[src/rtl/logic_unit_pipe.sv]
// Bitwise logic unit with a 2-entry result buffer and one cycle of latency.
// Optional macro LOGIC_ACC_EN adds a chaining accumulator that can stand in for operand A.
module logic_unit_pipe #(
  parameter int WIDTH = 8
) (
  input  logic             clk,
  input  logic             rst,
  input  logic             in_valid,
  output logic             in_ready,
  input  logic [WIDTH-1:0] a,
  input  logic [WIDTH-1:0] b,
  input  logic [2:0]       op,
  input  logic             in_first,
  output logic             out_valid,
  input  logic             out_ready,
  output logic [WIDTH-1:0] y,
  output logic             y_any,
  output logic             y_par
);

  typedef enum logic [1:0] {EMPTY, ONE, FULL} state_t;

  state_t           state, state_nxt;
  logic [WIDTH-1:0] opa_p0;
  logic [WIDTH-1:0] res_p0;
  logic [WIDTH-1:0] head_p1;
  logic [WIDTH-1:0] tail_p1;
  logic             push;
  logic             pop;

  function automatic logic [WIDTH-1:0] logic_op(input logic [2:0] sel,
                                                input logic [WIDTH-1:0] p,
                                                input logic [WIDTH-1:0] q);
    case (sel)
      3'd0:    logic_op = p & q;
      3'd1:    logic_op = p | q;
      3'd2:    logic_op = p ^ q;
      3'd3:    logic_op = ~(p & q);
      3'd4:    logic_op = ~(p | q);
      3'd5:    logic_op = ~(p ^ q);
      3'd6:    logic_op = p;
      default: logic_op = ~p;
    endcase
  endfunction

  // Handshake flags depend on registered state only, so out_ready never reaches in_ready.
  assign in_ready  = (state != FULL);
  assign out_valid = (state != EMPTY);
  assign push      = in_valid & in_ready;
  assign pop       = out_valid & out_ready;

`ifdef LOGIC_ACC_EN
  logic [WIDTH-1:0] acc_p1;

  assign opa_p0 = in_first ? a : acc_p1;

  always_ff @(posedge clk) begin
    if (rst)
      acc_p1 <= '0;
    else if (push)
      acc_p1 <= res_p0;
  end
`else
  logic unused_in_first;

  assign unused_in_first = in_first;
  assign opa_p0          = a;
`endif

  // Stage p0: combinational operation on the accepted beat
  assign res_p0 = logic_op(op, opa_p0, b);

  always_comb begin
    state_nxt = state;
    case (state)
      EMPTY:   if (push) state_nxt = ONE;
      ONE: begin
        if (push && !pop)      state_nxt = FULL;
        else if (!push && pop) state_nxt = EMPTY;
      end
      FULL:    if (pop) state_nxt = ONE;
      default: state_nxt = EMPTY;
    endcase
  end

  always_ff @(posedge clk) begin
    if (rst)
      state <= EMPTY;
    else
      state <= state_nxt;
  end

  // Stage p1: head always holds the oldest result; tail holds the second one when FULL
  always_ff @(posedge clk) begin
    if (rst) begin
      head_p1 <= '0;
      tail_p1 <= '0;
    end else begin
      case (state)
        EMPTY: if (push) head_p1 <= res_p0;
        ONE: begin
          if (push && pop)
            head_p1 <= res_p0;
          else if (push)
            tail_p1 <= res_p0;
        end
        FULL:  if (pop) head_p1 <= tail_p1;
        default: ;
      endcase
    end
  end

  assign y     = head_p1;
  assign y_any = |head_p1;
  assign y_par = ^head_p1;

endmodule

[config.mk]
export PLATFORM = ihp-sg13g2
export DESIGN_NAME = logic_unit_pipe
export DESIGN_NICKNAME = d
export VERILOG_FILES = /design/src/rtl/logic_unit_pipe.sv
export SDC_FILE = /design/constraint.sdc
export NUM_CORES = 1
export LEC_CHECK = 0
export BUFFER_PORTS_ARGS = -buffer_cell sg13g2_buf_4
export CORE_MARGIN = 30
export CORE_UTILIZATION = 52
export CTS_BUF_LIST = sg13g2_buf_8
export DETAILED_ROUTE_END_ITERATION = 6
export PLACE_DENSITY = 0.79
export SLEW_MARGIN = 20
export SYNTH_ARGS = -nofsm -noshare
export SYNTH_HDL_FRONTEND = slang
export SYNTH_SLANG_ARGS = --single-unit
[constraint.sdc]
create_clock -name clk -period 1 [get_ports clk]
set_input_delay 0.15 -clock clk [delete_from_list [all_inputs] [get_ports clk]]
set_output_delay 0.15 -clock clk [all_outputs]
set_load 0.03 [all_outputs]
==> results of run 1 <==
==> final timing paths <==
check,startpoint,end,slack [ns],cells past startpoint
setup / recovery,state[1],y[0],-0.15,7
hold / removal,rst,state[0],0.16,2
setup reg to reg,state[1],y[0],-0.15,7
hold reg to reg,tail_p1[5],tail_p1[5],0.31,2
==> logic make-up after synthesis <==
kind of cell,share of synthesized area [%]
other,0.254
AO/OA/AOI/OAI,32.5
buffers and inverters,8.05
multiplexers,1.27
flip-flops,30.8
AND/OR/NAND/NOR,20.0
XOR/XNOR,7.10
==> critical path: stages (launching register included) <==
cell,delay (ns)
dfrbpq_2,0.19
mux2_1,0.17
a221oi_1,0.14
buf_4,0.16
buf_8,0.08
buf_8,0.07
nand2_2,0.05
a221oi_1,0.15
==> flip-flops by register name (all words and copies together) (netlist names) <==
signal   cells
state        2
y            8
tail_p1      8
==> where the power goes <==
| group | switching (mW) | internal (mW) |
|---|---|---|
| clock | 0.207 | 0.377 |
| combinational | 0.338 | 0.324 |
| sequential | 0.0196 | 1.04 |
==> layer usage <==
| layer | track usage, % | wire [µm] | vias up |
|---|---|---|---|
| Metal4 | 0 | 231 | 0 |
| Metal2 | 12.0 | 3470 | 811 |
| Metal1 | - | - | 976 |
| Metal5 | 0 | 0 | - |
| Metal3 | 8.73 | 3080 | 60 |
==> cell type report <==
cell class	instances	area (µm²)	area share [%]
inverters	19	103	2.52
repair buffers	89	1070	26.0
tie cells	18	131	3.18
clock buffers	5	118	2.87
flip-flops and latches	18	893	21.7
clock inverters	3	16.3	0.397
multi-input cells	159	1780	43.4
==> cells in the final DEF (no fill, tap or decap), types with 3 or more instances in the layout <==
master,synthesis,final
nand2_1,19,15
a21o_1,8,8
dfrbpq_1,18,12
buf_2,6,13
nand2_2,0,4
a221oi_1,30,30
buf_8,0,11
and2_1,8,8
dfrbpq_2,0,6
or2_1,9,9
nor3_1,4,4
xnor2_1,6,6
nand3b_1,9,9
nor2b_1,4,3
tiehi,1,18
buf_4,0,36
inv_1,19,22
o21ai_1,17,17
xor2_1,8,8
a21oi_1,25,25
buf_1,10,33
==> per-stage QoR <==
step	util, %	std cells
final	77.4	311
after global routing	77.4	311
after CTS	74.0	303
after detailed placement	71.0	292
after global placement	71.0	292
after floorplan	-	230
==> repair_timing <==
action	4_1_cts	5_1_grt
resized for setup	3	19
setup buffers	3	9
pin swaps	3	14
endpoints found under the setup margin	8	16
endpoints found under the hold margin	0	0
==> metrics.txt, run 1 <==
WHS 0.164 ns; Chip Height 134 µm; final setup margin -0.153 ns; setup violators final 8; DP Area 3770 µm²; most frequent cell after synthesis a221oi_1; worst skew pair latency 0.14 ns; CP arrival 1.15 ns; DRC viols 0; clk buf depth 2; Pins Over Slew Limit 0; DRT iter0 DRCs 114; relative slew slack 93.4%; n_diodes 0; Overall Global Routing Usage 5.10%; run status finished with violations; Avg Vias per Cell 5.94; Post-Syn Instances 213; Post-Synthesis Cell Area 2860 µm²; WS Path Type reg2reg; Initial Util 53.9%; Synth top area share 30.8%; via count 1847; Post-Syn Area per Cell 13.4 µm²; Final ANT Viol Nets 0; Leakage 103 nW; Tapcell Cnt 0; # fillers 247; share of post-route cells with drive strength above 1 24.1%; Final Cell Area 4110 µm²; largest net degree at the start of global routing 9; cts hold-fix bufs 0; worst hold path class in2reg; synth warn 1; synth unique cells 25; Post-synth top flop dfrbpq_1; Die Wd 134 µm; register area share after synthesis 30.8%; Worst VDD drop 6.22 mV; gr ovfl total 0; RSZ-0062 raised after global routing true; clock skew 0.00198 ns; Clock transition at path regs 0.03 ns; top post-synthesis cells by area dfrbpq_1 (31%), a221oi_1 (15%), a21oi_1 (7.9%); placement row count 19; H-Tree Depth 2; total of max-cap violations 0; pre-CTS setup slack -0.102 ns; wirelength, routed 6780 µm; DP HPWL 5250 µm; Req. time, crit path 0.99 ns; post-route minimum period 1.15 ns; gp weighted congestion 0.502; vias in the first global route 1813; clk root buf buf_8; Worst Max-Slew Pin Slew 0.165 ns; area grow syn2layout 43.6%; Core ar. 5310 µm²; critical path endpoint category flop; Final Hold Fails 0; crit-path max FO 6; Yosys reg bits 18; Clock Sinks 18; io pins 36; Power per Cell Area 562 nW/µm²; top cells by count, synth a221oi_1 (30), a21oi_1 (25), inv_1 (19), nand2_1 (19), dfrbpq_1 (18); # nets final 334; Worst Setup Start Kind flop; first-pass GRT wire length 10500 µm; TritonRoute pass-1 iters 5; die area 18000 µm²; Setup TNS -0.751 ns; Pwr Total 2.31 mW; CTS tree done; antenna violations before repair 0; pins over their fanout limit 0; wire length per cell 21.8 µm; area leader, netlist dfrbpq_1; post-route clock period utilization 115%; I/O Buffers 34; Fmax 0.867 GHz; failing checks negative setup slack; CTS Buf Count 5
Note: power is estimated with default switching activity, not from simulation.
==> run 2, diff against run 1 <==
--- a/config.mk
+++ b/config.mk
@@ -7,10 +7,9 @@
 export LEC_CHECK = 0
 export BUFFER_PORTS_ARGS = -buffer_cell sg13g2_buf_4
 export CORE_MARGIN = 30
-export CORE_UTILIZATION = 52
+export CORE_UTILIZATION = 25
 export CTS_BUF_LIST = sg13g2_buf_8
 export DETAILED_ROUTE_END_ITERATION = 6
-export PLACE_DENSITY = 0.79
 export SLEW_MARGIN = 20
 export SYNTH_ARGS = -nofsm -noshare
 export SYNTH_HDL_FRONTEND = slang
==> run 2 against run 1 <==
  * The flow still finishes with violations (negative setup slack)
  * Register-to-register slack about the same
  * Cell area down 1.5%
  * Core utilization down 42 points
  * Sequential power barely moved
  * Sequential cell count is the same
  * Die area increased by 55%
  * Routed wire length rose by 0.22%
  * Hold slack lost 0.0038 ns
  * Clock-buffer cell count unchanged
  * Highest routed layer unchanged
==> metrics.txt, run 2 (synthesis results as in run 1) <==
run status finished with violations; failing checks negative setup slack; DRC viols 0 (unchanged); largest net degree at the start of global routing 9 (unchanged); pre-CTS setup slack -0.156 ns (-0.0538 ns); cts hold-fix bufs 0 (unchanged); WS Path Type reg2reg; Core ar. 11300 µm² (+110%); wirelength, routed 6800 µm (+0.22%); Worst VDD drop 14.7 mV (+140%); placed cell count 297 (+1.7%); TritonRoute pass-1 iters 4 (-1); Critical Path Max Stage Delay 0.18 ns (about the same); Chip Height 167 µm (+24%); io pins 36 (unchanged); Pins Over Slew Limit 0 (unchanged); setup violators final 8 (unchanged); critical path endpoint category flop; wire length per cell 21.6 µm (-1.1%); launch point of the worst reg-to-reg path state[1]; Util after Layout 35.9% (-42 points); Pwr Total 2.28 mW (-1.4%); relative slew slack 93.2% (-0.22 points); Leakage 471 nW (+360%); worst skew pair latency 0.14 ns (about the same); final std cells w/o fill 315 (+1.3%); vias in the first global route 1783 (-1.7%); n_diodes 0 (unchanged); Req. time, crit path 0.99 ns (about the same); Worst Setup Start Kind flop; Clock Sinks 18 (unchanged); pins over their fanout limit 0 (unchanged); die area 27900 µm² (+55%); placement row count 28 (+9); via count 1754 (-5.0%); Fmax 0.861 GHz (-0.67%); DP HPWL 5580 µm (+6.3%); area grow syn2layout 41.4%; DRT iter0 DRCs 70 (-39%); I/O Buffers 34 (unchanged); Avg Vias per Cell 5.57 (-6.2%); Power per Cell Area 563 nW/µm² (+0.15%); first-pass GRT wire length 10600 µm (+1.2%); CTS tree done; commonest cells after routing, fill and taps aside buf_4 (37), buf_1 (36), a221oi_1 (30); Setup TNS -1.01 ns (-0.257 ns); crit-path max FO 7 (+1); antenna violations before repair 0 (unchanged); commonest non-fill, non-tap cell in the layout buf_4; gr ovfl total 0 (unchanged); Worst Min Path Start rst; H-Tree Depth 2 (unchanged); post-route minimum period 1.16 ns (+0.00773 ns); Final ANT Viol Nets 0 (unchanged); crit path cell chain mux2_1 -> a221oi_1 -> buf_2 -> buf_2 -> nand2_1 -> a221oi_1; Clock transition at path regs 0.03 ns (about the same); post-route clock period utilization 116% (+0.77 points); total of max-cap violations 0 (unchanged); RSZ-0062 raised after global routing true; Die Wd 167 µm (+24%); gp weighted congestion 0.514 (+2.3%); CP arrival 1.15 ns (about the same); Initial Util 25.4% (-29 points); clk root buf buf_8; CTS Buf Count 5 (unchanged); # nets final 338 (+1.2%); final setup margin -0.161 ns (-0.00773 ns); clk buf depth 2 (unchanged); Tapcell Cnt 0 (unchanged); clock skew 0.00273 ns (+0.000753 ns); Critical Path Slowest Stage Cell dfrbpq_2; worst hold path class in2reg; Worst Max-Slew Pin Slew 0.170 ns (+0.00546 ns); Critical Path Source state[1]; # fillers 760 (+210%); share of post-route cells with drive strength above 1 23.5% (-0.62 points); Overall Global Routing Usage 3.28% (-1.8 points); Final Hold Fails 0 (unchanged)
## run 2: cell types whose count changed in the layout (fill, tap and decap cells not counted)
cell,previous run,this run
nor2b_1,3,2
buf_16,1,0
buf_8,11,7
dfrbpq_2,6,5
nand2_1,15,17
buf_4,36,37
buf_1,33,36
dfrbpq_1,12,13
buf_2,13,18
nor2b_2,2,3
nand2_2,4,2
## run 2: final timing paths
check,slack (ns),end,depth (start not counted)
setup / recovery,-0.16,y[7],6
hold / removal,0.16,state[0],2
setup reg to reg,-0.16,y[7],6
hold reg to reg,0.31,tail_p1[4],2
## run 2: timing repair
action / CTS / global route
setup endpoints to repair: 9 / 18
gates cloned: 0 / 0
setup buffers: 2 / 9
pin swaps: 6 / 8
gates resized for setup: 4 / 10
## run 2: power by group
| group | total, mW | switching [mW] | internal (mW) |
|---|---|---|---|
| Clock | 0.580 | 0.203 | 0.377 |
| Sequential | 1.06 | 0.0155 | 1.04 |
| Combinational | 0.639 | 0.335 | 0.304 |
## run 2: area by class of cell
class | count | area [µm²] | share of cell area [%]
clock buffers | 5 | 118 | 2.91
clock inverters | 3 | 16.3 | 0.404
inverters | 19 | 103 | 2.56
multi-input cells | 159 | 1780 | 43.9
flip-flops and latches | 18 | 891 | 22.0
tie cells | 18 | 131 | 3.23
repair buffers | 93 | 1010 | 24.9
## run 2: per-stage QoR
step                      instance area, µm²  hold slack [ns]
after floorplan                         2990            0.209
after global placement                  3780            0.298
final                                   4050            0.160
after CTS                               3940            0.152
after global routing                    4050            0.153
after detailed placement                3780            0.302
## run 2: routing by layer
layer	global-route usage [%]	routed length, µm	vias up
Metal1	-	-	975
Metal2	7.67	3410	752
Metal3	5.66	3240	27
Metal4	0	147	0
Metal5	0	0	-
## run 2: worst max-delay path: cells and delay by family, from the launching register on
kind | cells | cell delay (ns)
and+or+nand+nor | 1 | 0.06
AOI/OAI and AO/OA | 2 | 0.33
muxes | 1 | 0.16
DFF | 1 | 0.18
buffers and inverters | 2 | 0.28
